[config.mk]
export PLATFORM = ihp-sg13g2
export DESIGN_NAME = manager_rx_fsm
export DESIGN_NICKNAME = d
export VERILOG_FILES = /design/src/rtl/manager_rx_fsm.sv
export SDC_FILE = /design/constraint.sdc
export NUM_CORES = 1
export LEC_CHECK = 0
export ABC_CLOCK_PERIOD_IN_PS = 1050
export BUFFER_PORTS_ARGS = -buffer_cell sg13g2_buf_2
export CORE_MARGIN = 24
export CORE_UTILIZATION = 45
export DETAILED_ROUTE_END_ITERATION = 10
export PLACE_DENSITY = 0.69
export SKIP_CTS_REPAIR_TIMING = 1
export SLEW_MARGIN = 20
export SYNTH_ARGS = -nofsm -noshare
export SYNTH_HDL_FRONTEND = slang
export SYNTH_SLANG_ARGS = --single-unit
[constraint.sdc]
create_clock -name CLK_50MHZ -period 1.05 [get_ports CLK_50MHZ]
set_input_delay 0.1575 -clock CLK_50MHZ [delete_from_list [all_inputs] [get_ports CLK_50MHZ]]
set_output_delay 0.1575 -clock CLK_50MHZ [all_outputs]
set_load 0.02 [all_outputs]
[src/rtl/manager_rx_fsm.sv]
// Receive-side frame manager: assembles SYNC/ADDR/DATA byte frames from the
// RS232 receiver, delivers address/data pairs and drops stalled partial frames.
module manager_rx_fsm #(
  parameter logic [7:0] SYNC_BYTE      = 8'hA5,
  parameter int         TIMEOUT_CYCLES = 50000,
  parameter int         CNT_W          = 16
) (
  input  logic       CLK_50MHZ,
  input  logic       RST,
  input  logic [7:0] RS_DATAOUT,
  input  logic       RS_TRG_READ,
  output logic [7:0] addr_rx,
  output logic [7:0] data_rx,
  output logic       rx_valid,
  output logic       rx_error,
  output logic       rx_busy,
  output logic [7:0] frame_cnt
);

  typedef enum logic [1:0] {
    IDLE      = 2'd0,
    WAIT_SYNC = 2'd1,
    WAIT_ADDR = 2'd2,
    WAIT_DATA = 2'd3
  } state_t;

  localparam logic [CNT_W-1:0] CNT_LAST = CNT_W'(TIMEOUT_CYCLES - 1);

  state_t           state_q, state_d;
  logic [CNT_W-1:0] cnt_q, cnt_d;
  logic [7:0]       shadow_q, shadow_d;
  logic [7:0]       addr_q, addr_d;
  logic [7:0]       data_q, data_d;
  logic             valid_q, valid_d;
  logic             error_q, error_d;
  logic [7:0]       fcnt_q, fcnt_d;

  // NOTE: state registers use non-blocking assignments so every flop samples
  // the pre-edge values computed by the combinational block.
  always_ff @(posedge CLK_50MHZ) begin
    if (RST) begin
      state_q  <= IDLE;
      cnt_q    <= '0;
      shadow_q <= '0;
      addr_q   <= '0;
      data_q   <= '0;
      valid_q  <= 1'b0;
      error_q  <= 1'b0;
      fcnt_q   <= '0;
    end else begin
      state_q  <= state_d;
      cnt_q    <= cnt_d;
      shadow_q <= shadow_d;
      addr_q   <= addr_d;
      data_q   <= data_d;
      valid_q  <= valid_d;
      error_q  <= error_d;
      fcnt_q   <= fcnt_d;
    end
  end

  // NOTE: every signal gets a default before the case so no path leaves one
  // unassigned, which would otherwise infer a latch.
  always_comb begin
    state_d  = state_q;
    cnt_d    = cnt_q;
    shadow_d = shadow_q;
    addr_d   = addr_q;
    data_d   = data_q;
    valid_d  = 1'b0;
    error_d  = 1'b0;
    fcnt_d   = fcnt_q;

    unique case (state_q)
      IDLE: state_d = WAIT_SYNC;

      WAIT_SYNC: begin
        if (RS_TRG_READ && (RS_DATAOUT == SYNC_BYTE)) begin
          state_d = WAIT_ADDR;
          cnt_d   = '0;
        end
      end

      WAIT_ADDR: begin
        if (RS_TRG_READ) begin
          shadow_d = RS_DATAOUT;
          cnt_d    = '0;
          state_d  = WAIT_DATA;
        end else if (cnt_q == CNT_LAST) begin
          error_d = 1'b1;
          cnt_d   = '0;
          state_d = WAIT_SYNC;
        end else begin
          cnt_d = cnt_q + 1'b1;
        end
      end

      WAIT_DATA: begin
        // A strobe on the timeout edge still wins and completes the frame.
        if (RS_TRG_READ) begin
          addr_d  = shadow_q;
          data_d  = RS_DATAOUT;
          valid_d = 1'b1;
          fcnt_d  = fcnt_q + 8'd1;
          cnt_d   = '0;
          state_d = WAIT_SYNC;
        end else if (cnt_q == CNT_LAST) begin
          error_d = 1'b1;
          cnt_d   = '0;
          state_d = WAIT_SYNC;
        end else begin
          cnt_d = cnt_q + 1'b1;
        end
      end

      default: state_d = IDLE;
    endcase
  end

  assign addr_rx   = addr_q;
  assign data_rx   = data_q;
  assign rx_valid  = valid_q;
  assign rx_error  = error_q;
  assign frame_cnt = fcnt_q;
  assign rx_busy   = (state_q == WAIT_ADDR) || (state_q == WAIT_DATA);

endmodule

* Word level (Yosys, flattened, before mapping)
Cells that the tools add are included.
** Storage, ports and cells
- Register bits :: 52
- Output and inout port bits :: 27
- Bits of input ports :: 11
- Logic and storage cells :: 39
** Operators by class
- Mux-type cells :: 11
- Bitwise logic cells :: 2
- Equality and inequality tests :: 6
- Reduce and logical (&&, ||, !) cells :: 10
- Add/subtract/negate cells :: 2
** Operators with widths (number)
- $mux 16 :: 3
- $pmux 16 s2 :: 1
- $add 16x1->16 const B :: 1
- $eq 16x16->1 const B :: 1
- $add 8x1->8 const B :: 1
- $eq 8x8->1 const B :: 1
- $mux 2 :: 4
- $pmux 2 s4 :: 1
- $reduce_and 2->1 :: 3
- $eq 2x2->1 const B :: 2
- $reduce_or 2->1 :: 2
- $reduce_or 3->1 :: 1
- $eq 2x1->1 const B :: 1
- $logic_not 2->1 :: 1
- $mux 1 :: 2
- $ne 2x2->1 const B :: 1
- $not 1->1 :: 2
- $reduce_bool 2->1 :: 1
- $logic_and 1x1->1 :: 1
- $logic_or 1x1->1 :: 1

* Longest topological paths before layout
Gate-level depths: netlist of the first run.
- Depth in word-level cells :: 4
- Gate-level depth with buffers :: 7
- Gate-level depth less buffers :: 5

* Worst setup path before layout of the first run
No wires, ideal clock.
- Path kind :: flip-flop to flip-flop
- Start :: register state_q[0]
- End :: register cnt_q[10]
- Clock period less this slack :: 1.141 ns
- Arrival time :: 1.003 ns
- Stages on the path, launching flop included :: 8
- Required time :: 0.912 ns
- Setup time :: 0.138 ns
- Setup slack :: -0.091 ns
- Path buffers :: 2
- Cell sequence :: dfrbpq_1 -> nor2b_1 -> and4_1 -> buf_2 -> a21o_1 -> buf_2 -> nand4_1 -> a221oi_1
** On the way
- Cells in the longest elaborated chain, start to end :: 4
- Elaborated cells on any way between the ends :: 8
- Classes of those cells :: eq/ne: 4; mux: 1; reduce/logical: 3
** Ends and longest elaborated chain
- from (decl) :: RTL line 29 : state_t state_q, state_d;
- from (signal assigned) :: RTL line 51 : state_q <= state_d;
- $eq 2x2->1 :: RTL line 74 : unique case (state_q)
- $reduce_or 2->1 (no line)
- $reduce_bool 2->1 (no line)
- $reduce_and 2->1 (no line)
- to (signal assigned) :: RTL line 52 : cnt_q <= cnt_d;
- to (decl) :: RTL line 30 : logic [CNT_W-1:0] cnt_q, cnt_d;
Parallel ways exist; a longest one is shown, timed or not.
A chain may end at the register's enable or synchronous reset.

* Final worst setup path of the first run
- Start :: register cnt_q[7]
- End :: register cnt_q[14]
** On the way
- Cells in the longest elaborated chain, start to end :: 4
- Elaborated cells on any way between the ends :: 5
- Classes of those cells :: add/sub: 1; eq/ne: 1; mux: 3
** Ends and longest elaborated chain
- $add 16x1->16 or $eq 16x16->1 (tied branches)
- $mux 16 * :: RTL line 89, 107
- $mux 16 * :: RTL line 85 : if (RS_TRG_READ) begin
- $pmux 16 s2 * :: RTL line 74
Every way passes the cells marked *; elsewhere a longest branch is shown, timed or not.

==> PnR_summary.wiki, run 1 <==
{| class="wikitable"
! Metric !! Value
|-
| Wire length of the first global-routing pass || 14.4 mm
|-
| Antenna violations before repair || 0
|-
| Final net count || 459
|-
| Post-synthesis instance total || 284
|-
| Switching power share of the total || 14.4%
|-
| Fraction of the cycle the final worst path needs || 104%
|-
| Critical Path End || cnt_q[14]
|-
| Total via count in the routed design || 2348
|-
| Mean Syn Cell Area || 16.3 um2
|-
| CTS buffer count || 9
|-
| Total DRC errors in the routed layout || 0
|-
| GR Metal4 Demand/Resource || 0%
|-
| Type of the worst setup path || reg -> reg
|-
| Post-Place Setup Slack || -0.121 ns
|-
| Largest stage delay on the critical path || 0.23 ns
|-
| Count of state elements after synthesis || 52
|-
| Total power consumption of the routed design || 0.00359 W
|-
| Core box area || 9950 um2
|-
| Arrival time reported for the critical path endpoint || 1.21 ns
|-
| Busiest grt layer || Metal2
|-
| Time the final worst path needs with I/O delays and setup || 1.09 ns
|-
| Combinational family with the most area after synthesis || simple AND/OR/NAND/NOR gates
|-
| Fraction of power consumed by the clock network || 22.4%
|-
| Synth Flop Type || sg13g2_dfrbpq_1
|-
| Path class of the lowest-slack min-delay path || in -> reg
|-
| Post-detailed-route count of antenna-violating nets || 0
|-
| Vias in the first global route || 2370
|-
| DIE AREA || 22400 um2
|-
| Result of the run || complete, but fails checks
|-
| Critical register-to-register path endpoint || cnt_q[14]
|-
| Die Y-Extent || 150 um
|-
| Number of search-and-repair iterations in the first detailed-routing pass || 4
|-
| Utilization after layout || 62.2%
|-
| Max-fanout violation count || 0
|-
| Post-detailed-placement half-perimeter wirelength || 7.00 mm
|-
| Footprint of the flip-flops and latches || 2560 um2
|-
| Cell row count || 26
|-
| Number of failing hold endpoints at the final stage || 0
|-
| Number of I/O port buffers || 37
|-
| Wl on Metal2 || 5.43 mm
|-
| Fraction of layout instances using a drive strength above 1 || 20.3%
|-
| Data required time at the worst endpoint || 1.18 ns
|-
| Unrepaired setup endpoints after global routing || yes
|-
| Share of the synthesized area in compound gates (AO/OA/AOI/OAI) || 13.2%
|-
| Total grt overflow || 0
|-
| PnR worst setup slack || -0.0380 ns
|-
| Total Wirelength || 9.30 mm
|-
| Maximum clock rate || 919 MHz
|-
| Worst Hold Slack || 0.0941 ns
|-
| Number of distinct standard cells referenced by the synthesized netlist || 33
|-
| Synthesis-to-finish area growth || 33.5%
|-
| I/O pin cnt || 38
|-
| Number of vias per cell || 5.18
|-
| Accumulated negative setup slack || -0.205 ns
|-
| Clock latency reported for the late side of the worst-skew pair || 0.24 ns
|-
| RD Place Congestion || 0.473
|-
| Clock transition time at the flip-flop clock pins of the worst setup and hold paths || 0.05 ns
|-
| Area of the multi-input gates || 1970 um2
|-
| Area share of and/or/nand/nor cells after synthesis || 24.9%
|-
| Count of antenna diodes in the layout || 0
|-
| Cell area after synthesis || 4640 um2
|-
| Maximum capacitance violations || 0
|-
| Power Density || 579 nW/um2
|-
| Iter 0 DRT Violations || 129
|-
| Violated checks || setup timing
|-
| Master cell of the clock root buffer || sg13g2_buf_4
|-
| Type of destination of the critical path || flip-flop
|-
| Buffer depth of the longest clock path || 2
|-
| Cell breakdown of the critical path || or4_1, nor4_2, buf_2, a21oi_2, buf_4, a22oi_1, o21ai_1
|-
| Sum of Metal4 wire segment lengths after detailed routing || 227 um
|-
| Dominant cell by count in the synthesized netlist || sg13g2_nand2_1
|-
| Switching component of the power || 0.000518 W
|-
| Part of the power in combinational logic || 3.1%
|-
| Tapcell count || 0
|-
| Leakage component of the power || 261 nW
|-
| CTS H-Tree Depth || 3
|-
| Worst vdd ir || 0.00778 V
|-
| Starting Density || 46.6%
|-
| Worst slew pin tran || 0.238 ns
|-
| # setup viols final || 10
|-
| Largest net degree at the start of global routing || 9
|-
| Multiplexer share of the synthesized area || 0.391%
|-
| Worst-path maximum fanout || 4
|-
| Fill count || 542
|-
| Fraction of synthesized cell area in xor and xnor cells || 2.50%
|-
| Fraction of the yosys area taken by sequential cells || 54.9%
|-
| Synth area leader || sg13g2_dfrbpq_1
|-
| Worst-case reg-to-reg path depth || 7
|-
| Critical path startpoint || cnt_q[7]
|-
| Routed wire length on Metal3 || 3.65 mm
|-
| TritonCTS clock tree || done
|-
| Die Span X || 150 um
|-
| Critical path's slowest cell || sg13g2_or4_1
|-
| Worst reg2reg path startpoint || cnt_q[7]
|-
| Synth warnings || 1
|-
| Top cells by count, synth || sg13g2_nand2_1, sg13g2_dfrbpq_1, sg13g2_a21oi_1, sg13g2_nor2_1
|-
| Fraction of Metal2 tracks used by global routing || 15.8%
|-
| Largest clock skew in the final design || 0.00599 ns
|-
| Overall global routing resource usage || 5.72%
|-
| Clock sink count || 52
|-
| Rel. slew slack || 90.5%
|-
| Sequential share of power || 74.5%
|-
| Register-to-Register Setup Slack || -0.04 ns
|-
| Most area-consuming cells after synthesis || sg13g2_dfrbpq_1, sg13g2_nand2_1, sg13g2_a21oi_1, sg13g2_nor2_1, sg13g2_o21ai_1
|-
| Launching element type of the critical path || flip-flop
|-
| Max-slew violations || 0
|-
| Metal3 demand-to-capacity share in global routing || 8.01%
|-
| Fraction of post-synthesis cell area in the top cell type by area || 54.9%
|-
| Routed length per placed instance || 20.5 um
|-
| Internal Power || 0.00307 W
|}
## cell usage in the layout, fill, tap and decap left out, types with 4 or more instances in the layout
cell type	synthesis	routed
sg13g2_buf_8	0	5
sg13g2_nor2b_1	5	4
sg13g2_a21oi_2	2	5
sg13g2_xnor2_1	4	4
sg13g2_a21oi_1	38	35
sg13g2_nand3_1	10	10
sg13g2_or3_1	4	4
sg13g2_nor2_1	20	19
sg13g2_nand2b_1	6	6
sg13g2_dfrbpq_2	0	8
sg13g2_nand4_1	7	7
sg13g2_buf_4	0	14
sg13g2_nor3_2	1	4
sg13g2_xor2_1	4	4
sg13g2_o21ai_1	13	13
sg13g2_nand2_1	59	57
sg13g2_a22oi_1	5	5
sg13g2_buf_2	6	45
sg13g2_dfrbpq_1	52	44
sg13g2_buf_1	8	64
sg13g2_tiehi	1	52
sg13g2_inv_1	13	17
## how the worst min path moves through the flow
| stage | from | depth (start not counted) | to |
|---|---|---|---|
| 4_1_cts | RST | 2 | state_q[1] |
| 5_1_grt | RST | 2 | state_q[1] |
| 6_report | RST | 2 | state_q[1] |
| 3_5_place_dp | shadow_q[0] | 2 | addr_rx[0] |
| 3_3_place_gp | shadow_q[1] | 2 | addr_rx[1] |
| 2_1_floorplan | RS_DATAOUT[0] | 2 | data_rx[0] |
## final cells by class
class / count / area share, %
clock inverters: 4 / 0.352
flip-flops and latches: 52 / 41.4
inverters: 13 / 1.14
tie cells: 52 / 6.09
clock buffers: 12 / 2.46
multi-input cells: 204 / 31.8
repair buffers: 116 / 16.8
## routing by layer
metal	share of wire [%]	vias to the layer above
Metal2	58	1006
Metal1	-	1296
Metal4	2.4	0
Metal3	39	46
Metal5	0	-
## cells by family (layout without fill, tap and decap cells)
group	count (synthesis)	count (layout)
xor gates and xnor gates	8	8
AOI/OAI and AO/OA	63	63
buffers and inverters	27	145
DFF	52	52
muxes	1	1
other	1	52
and+or+nand+nor	132	132
## power groups by stage
stage	combinational, W	sequential, W	clock [W]
floorplan	0.0000484	0.00271	0
global placement	0.000101	0.00271	0
detailed placement	0.000102	0.00271	0
CTS	0.000102	0.00267	0.000829
global route	0.000126	0.00266	0.000909
finish	0.000111	0.00267	0.000805
## registers in the layout (all words and copies together) (netlist names)
name       count
shadow_q       8
cnt_q         16
rx_valid       1
state_q        2
rx_error       1
frame_cnt      8
addr_rx        8
data_rx        8
## metrics by stage
stage | cell area [um2] | instances
finish | 6190 | 453
global route | 6190 | 453
CTS | 5990 | 441
detailed placement | 5820 | 425
global placement | 5820 | 425
floorplan | 5070 | 335
## critical path: cells and delay by family (launching register included)
kind / cells / cell delay, ns
AOI/OAI and AO/OA: 3 / 0.22
buffers and inverters: 2 / 0.23
and+or+nand+nor: 2 / 0.33
DFF: 1 / 0.20
Power figures use the tool's default switching activity.
==> run 2: changes to the inputs <==
ABC_AREA = 1   (was default)
ABC_CLOCK_PERIOD_IN_PS = 900   (was 1050)
PLACE_DENSITY = 0.7   (was 0.69)
clock period = 0.9 ns   (was 1.05 ns; I/O delays follow)
==> PnR_summary.wiki, run 2 <==
{| class="wikitable"
! Metric !! Value
|-
| Number of buffer and inverter instances along the worst setup path || 3
|-
| Largest clock skew in the final design || 0.0133 ns
|-
| Synth area leader || sg13g2_dfrbpq_1
|-
| Commonest cells after routing, fill and taps aside || sg13g2_buf_1, sg13g2_tiehi, sg13g2_buf_2
|-
| CTS H-Tree Depth || 3
|-
| Final net count || 463
|-
| Total Wirelength || 8.64 mm
|-
| Worst vdd ir || 0.00731 V
|-
| Post-Place Setup Slack || -0.185 ns
|-
| Sum of Metal4 wire segment lengths after detailed routing || 196 um
|-
| Total grt overflow || 0
|-
| Type of the worst setup path || reg -> reg
|-
| Routed length per placed instance || 18.9 um
|-
| Footprint of the flip-flops and latches || 2560 um2
|-
| DIE AREA || 21600 um2
|-
| Synthesis-to-finish area growth || 41.6%
|-
| Launching element type of the critical path || flip-flop
|-
| Number of flip-flops under the largest register name || 16
|-
| Starting Density || 47.3%
|-
| Critical path's slowest cell || sg13g2_dfrbpq_2
|-
| Maximum clock rate || 906 MHz
|-
| Cell total after placement || 429
|-
| Wl on Metal2 || 4.91 mm
|-
| Violated checks || setup timing
|-
| Count of antenna diodes in the layout || 0
|-
| Max-fanout violation count || 0
|-
| Cell Count, Final, Fillers Out || 457
|-
| Core box area || 9300 um2
|-
| Synth warnings || 1
|-
| Cell row count || 25
|-
| Worst Hold Slack || 0.108 ns
|-
| Total via count in the routed design || 2229
|-
| # setup viols final || 26
|-
| Most area-consuming cells after synthesis || sg13g2_dfrbpq_1, sg13g2_a21oi_1, sg13g2_o21ai_1, sg13g2_nor2_1, sg13g2_nor3_1
|-
| Total power consumption of the routed design || 0.00418 W
|-
| Fill count || 481
|-
| Fraction of the cycle the final worst path needs || 123%
|-
| Number of failing hold endpoints at the final stage || 0
|-
| Area of the multi-input gates || 1760 um2
|-
| Worst slew pin tran || 0.187 ns
|-
| Fraction of post-synthesis cell area in the top cell type by area || 57.9%
|-
| Number of distinct standard cells referenced by the synthesized netlist || 24
|-
| Maximum capacitance violations || 0
|-
| Count of state elements after synthesis || 52
|-
| Unrepaired setup endpoints after global routing || yes
|-
| Total DRC errors in the routed layout || 0
|-
| Overall global routing resource usage || 5.26%
|-
| Synth Flop Type || sg13g2_dfrbpq_1
|-
| Worst-path maximum fanout || 6
|-
| I/O pin cnt || 38
|-
| Top register by number of flip-flops || cnt_q
|-
| Die Span X || 147 um
|-
| Path class of the lowest-slack min-delay path || in -> reg
|-
| Wire length of the first global-routing pass || 12.9 mm
|-
| Number of I/O port buffers || 37
|-
| CTS buffer count || 9
|-
| Tapcell count || 0
|-
| Top cells by count, synth || sg13g2_dfrbpq_1, sg13g2_nor2_1, sg13g2_a21oi_1, sg13g2_o21ai_1, sg13g2_inv_1
|-
| PnR worst setup slack || -0.204 ns
|-
| Rel. slew slack || 92.5%
|-
| Time the final worst path needs with I/O delays and setup || 1.10 ns
|-
| Utilization after layout || 67.0%
|-
| Type of destination of the critical path || flip-flop
|-
| Power Density || 671 nW/um2
|-
| Data required time at the worst endpoint || 1.00 ns
|-
| Dominant cell by count in the synthesized netlist || sg13g2_dfrbpq_1
|-
| Leakage component of the power || 223 nW
|-
| Largest stage delay on the critical path || 0.20 ns
|-
| Fraction of layout instances using a drive strength above 1 || 32.8%
|-
| Die Y-Extent || 147 um
|-
| Post-detailed-placement half-perimeter wirelength || 6.53 mm
|-
| Vias in the first global route || 2155
|-
| Clock transition time at the flip-flop clock pins of the worst setup and hold paths || 0.06 ns
|-
| Result of the run || complete, but fails checks
|-
| Clock latency reported for the late side of the worst-skew pair || 0.23 ns
|-
| Buffer depth of the longest clock path || 2
|-
| Iter 0 DRT Violations || 104
|-
| Cell breakdown of the critical path || nand2_2, inv_2, nand3_1, nor2b_1, nor2b_2, buf_1, nor2_2, inv_2, nor2_2, nor2_1, nor3_2
|-
| Number of search-and-repair iterations in the first detailed-routing pass || 4
|-
| Cell area after synthesis || 4400 um2
|-
| Largest net degree at the start of global routing || 9
|-
| RD Place Congestion || 0.507
|-
| Clock sink count || 52
|-
| Mean Syn Cell Area || 16.2 um2
|-
| Cell family contributing the most delay on the critical path || simple AND/OR/NAND/NOR gates
|-
| Post-detailed-route count of antenna-violating nets || 0
|-
| Post-synthesis instance total || 271
|-
| Max-slew violations || 0
|-
| Routed wire length on Metal3 || 3.54 mm
|-
| Register-to-Register Setup Slack || -0.20 ns
|-
| Master cell of the clock root buffer || sg13g2_buf_4
|-
| Arrival time reported for the critical path endpoint || 1.20 ns
|-
| Commonest non-fill, non-tap cell in the layout || sg13g2_buf_1
|-
| Fraction of the yosys area taken by sequential cells || 57.9%
|-
| Antenna violations before repair || 0
|-
| TritonCTS clock tree || done
|-
| Number of vias per cell || 4.88
|}
run 2: cell types whose count changed in the layout (fill, tap and decap cells not counted), sizes merged, moves of 6 or more:
cell	change
nand2	-34
inv	+22
o21ai	+18
nor2	+17
nor3	+17
buf	+12
a21oi	-8
nand4	-6
nor2b	+6
run 2: cell families (layout without fill, tap and decap cells):
logic type,Yosys count,count (layout),share of synthesized area (%)
buf+inv,44,179,6.15
other cells,1,52,0.165
compound gates,63,63,13.1
flops,52,52,57.9
simple gates,111,111,22.6
run 2: worst paths after layout:
path | start | end | cells after the start
worst max register to register | state_q[0] | cnt_q[13] | 11
worst max-delay path | state_q[0] | cnt_q[13] | 11
worst min register to register | shadow_q[5] | addr_rx[5] | 2
worst min-delay path | RST | state_q[0] | 2
run 2: worst reg2reg max path, stage by stage, from the launching register on:
cell and delay, ns:
sg13g2_dfrbpq_2 0.20, sg13g2_nand2_2 0.06, sg13g2_inv_2 0.04, sg13g2_nand3_1 0.11, sg13g2_nor2b_1 0.10, sg13g2_nor2b_2 0.08
sg13g2_buf_1 0.09, sg13g2_nor2_2 0.06, sg13g2_inv_2 0.04, sg13g2_nor2_2 0.06, sg13g2_nor2_1 0.06, sg13g2_nor3_2 0.08
run 2: report_power, final:
part           internal (W)  total [W]  switching (W)
Combinational     0.0000414   0.000130      0.0000882
Sequential          0.00311    0.00311    0.000000904
Clock              0.000420   0.000934       0.000514
run 2: final cells by class:
class                      count  share of cell area [%]
sequential                    52                    41.2
multi-input combinational    174                    28.3
timing repair buffer         128                    18.2
tie                           52                    6.06
inverter                      35                    3.50
clock buffer                  12                    2.45
clock inverter                 4                   0.350
run 2: stage by stage:
stage / setup TNS (ns) / instance area [um2]
after floorplan: -0.133 / 4790
after global routing: -5.65 / 6230
final: -2.57 / 6230
after global placement: -2.10 / 5670
after CTS: -2.86 / 5840
after detailed placement: -2.71 / 5670
run 2: routing by layer:
metal	global-route usage, %	part of all wire [%]	up-vias
Metal3	8.16	41	38
Metal4	0.0850	2.3	2
Metal2	13.4	57	948
Metal1	-	-	1241
Metal5	0	0.023	-
==> run 3: changes to the inputs <==
==> constraint.sdc (replaced) <==
create_clock -name CLK_50MHZ -period 0.9 [get_ports CLK_50MHZ]
set_input_delay 0.18 -clock CLK_50MHZ [delete_from_list [all_inputs] [get_ports CLK_50MHZ]]
set_output_delay 0.18 -clock CLK_50MHZ [all_outputs]
set_load 0.02 [all_outputs]
==> PnR_summary.wiki, run 3 (synthesis gave the netlist of run 2 again) <==
{| class="wikitable"
! Metric !! Value
|-
| Result of the run || complete, but fails checks
|-
| Violated checks || setup timing
|-
| Total power consumption of the routed design || 0.00417 W
|-
| Starting Density || 47.3%
|-
| Register-to-Register Setup Slack || -0.19 ns
|-
| Largest net degree at the start of global routing || 9
|-
| Total DRC errors in the routed layout || 0
|-
| Number of failing hold endpoints at the final stage || 0
|-
| Buffer depth of the longest clock path || 2
|-
| Area of the multi-input gates || 1740 um2
|-
| Unrepaired setup endpoints after global routing || yes
|-
| Worst-case reg-to-reg path depth || 9
|-
| Count of antenna diodes in the layout || 0
|-
| Time the final worst path needs with I/O delays and setup || 1.09 ns
|-
| Iter 0 DRT Violations || 104
|-
| Maximum clock rate || 921 MHz
|-
| Total Wirelength || 8.25 mm
|-
| Clock sink count || 52
|-
| Maximum capacitance violations || 0
|-
| PnR worst setup slack || -0.186 ns
|-
| Vias in the first global route || 2216
|-
| Type of destination of the critical path || flip-flop
|-
| Overall global routing resource usage || 5.18%
|-
| Worst vdd ir || 0.00712 V
|-
| Critical register-to-register path endpoint || cnt_q[5]
|-
| Number of I/O port buffers || 37
|-
| DIE AREA || 21600 um2
|-
| Fill count || 461
|-
| Cell row count || 25
|-
| Commonest cells after routing, fill and taps aside || sg13g2_buf_1, sg13g2_tiehi, sg13g2_buf_2
|-
| Commonest non-fill, non-tap cell in the layout || sg13g2_buf_1
|-
| Arrival time reported for the critical path endpoint || 1.19 ns
|-
| Critical Path End || cnt_q[5]
|-
| Clock transition time at the flip-flop clock pins of the worst setup and hold paths || 0.05 ns
|-
| Master cell of the clock root buffer || sg13g2_buf_4
|-
| CTS buffer count || 9
|-
| Type of the worst setup path || reg -> reg
|-
| Total via count in the routed design || 2229
|-
| Antenna violations before repair || 0
|-
| Worst reg2reg path startpoint || state_q[0]
|-
| Post-detailed-placement half-perimeter wirelength || 6.22 mm
|-
| # setup viols final || 27
|-
| Final net count || 471
|-
| Clock latency reported for the late side of the worst-skew pair || 0.23 ns
|-
| Fraction of layout instances using a drive strength above 1 || 31.4%
|-
| Critical path startpoint || state_q[0]
|-
| Footprint of the flip-flops and latches || 2560 um2
|-
| Rel. slew slack || 92.5%
|-
| Number of vias per cell || 4.79
|-
| Total grt overflow || 0
|-
| Top register by number of flip-flops || cnt_q
|-
| Max-fanout violation count || 0
|-
| Synthesis-to-finish area growth || 43.9%
|-
| Routed length per placed instance || 17.7 um
|-
| Number of flip-flops under the largest register name || 16
|-
| RD Place Congestion || 0.506
|-
| Worst slew pin tran || 0.189 ns
|-
| Largest clock skew in the final design || 0.00447 ns
|-
| Fraction of the cycle the final worst path needs || 121%
|-
| Data required time at the worst endpoint || 1.00 ns
|-
| TritonCTS clock tree || done
|-
| Leakage component of the power || 221 nW
|-
| Launching element type of the critical path || flip-flop
|-
| CTS H-Tree Depth || 3
|-
| Die Y-Extent || 147 um
|-
| Path class of the lowest-slack min-delay path || in -> reg
|-
| Wire length of the first global-routing pass || 12.7 mm
|-
| Die Span X || 147 um
|-
| Worst Hold Slack || 0.123 ns
|-
| I/O pin cnt || 38
|-
| Core box area || 9300 um2
|-
| Tapcell count || 0
|-
| Worst-path maximum fanout || 6
|-
| Post-detailed-route count of antenna-violating nets || 0
|-
| Max-slew violations || 0
|-
| Post-Place Setup Slack || -0.253 ns
|-
| Number of search-and-repair iterations in the first detailed-routing pass || 4
|-
| Power Density || 659 nW/um2
|}
[run 3: area by class of cell]
cell class                      count  area share, %
Clock inverter                      4          0.344
Tie cell                           52           5.96
Sequential cell                    52           40.4
Multi-Input combinational cell    174           27.5
Timing Repair Buffer              136           20.0
Clock buffer                       12           2.41
Inverter                           35           3.35
[run 3: report_power, final]
group / internal (W) / switching, W
clock network: 0.000420 / 0.000510
registers: 0.00311 / 0.000000896
logic: 0.0000436 / 0.0000851
[run 3: worst min-delay path by stage]
| stage | depth (start not counted) | start | end |
|---|---|---|---|
| 2_1_floorplan | 1 | RST | rx_error |
| 3_3_place_gp | 2 | shadow_q[5] | addr_rx[5] |
| 3_5_place_dp | 2 | shadow_q[3] | addr_rx[3] |
| 4_1_cts | 2 | RST | state_q[1] |
| 5_1_grt | 2 | RST | state_q[1] |
| 6_report | 2 | RST | state_q[1] |
[run 3: critical path, cell delays in order, from the launching register on]
cell and delay [ns]:
sg13g2_dfrbpq_2 0.19, sg13g2_nand2_2 0.05, sg13g2_inv_2 0.04, sg13g2_nand3_1 0.11, sg13g2_nor2b_1 0.12, sg13g2_nor2b_2 0.10, sg13g2_buf_2 0.10, sg13g2_nor3_2 0.11
sg13g2_nor2_1 0.06, sg13g2_nor3_1 0.08
[run 3: per-layer routing]
layer | track usage, % | up-vias | wire length [um]
Metal1 | - | 1257 | -
Metal2 | 12.9 | 945 | 4620
Metal3 | 8.29 | 27 | 3440
Metal4 | 0.0637 | 0 | 188
Metal5 | 0 | - | 0
[run 3: stage by stage]
| step | utilization, % | area (um2) | TNS [ns] | instances |
|---|---|---|---|---|
| 5_1_grt | 68.1 | 6330 | -5.68 | 465 |
| 3_5_place_dp | 61.7 | 5740 | -4.21 | 436 |
| 6_report | 68.1 | 6330 | -2.59 | 465 |
| 2_1_floorplan | - | 4790 | -0.133 | 322 |
| 3_3_place_gp | 61.7 | 5740 | -3.53 | 436 |
| 4_1_cts | 63.6 | 5910 | -2.43 | 452 |
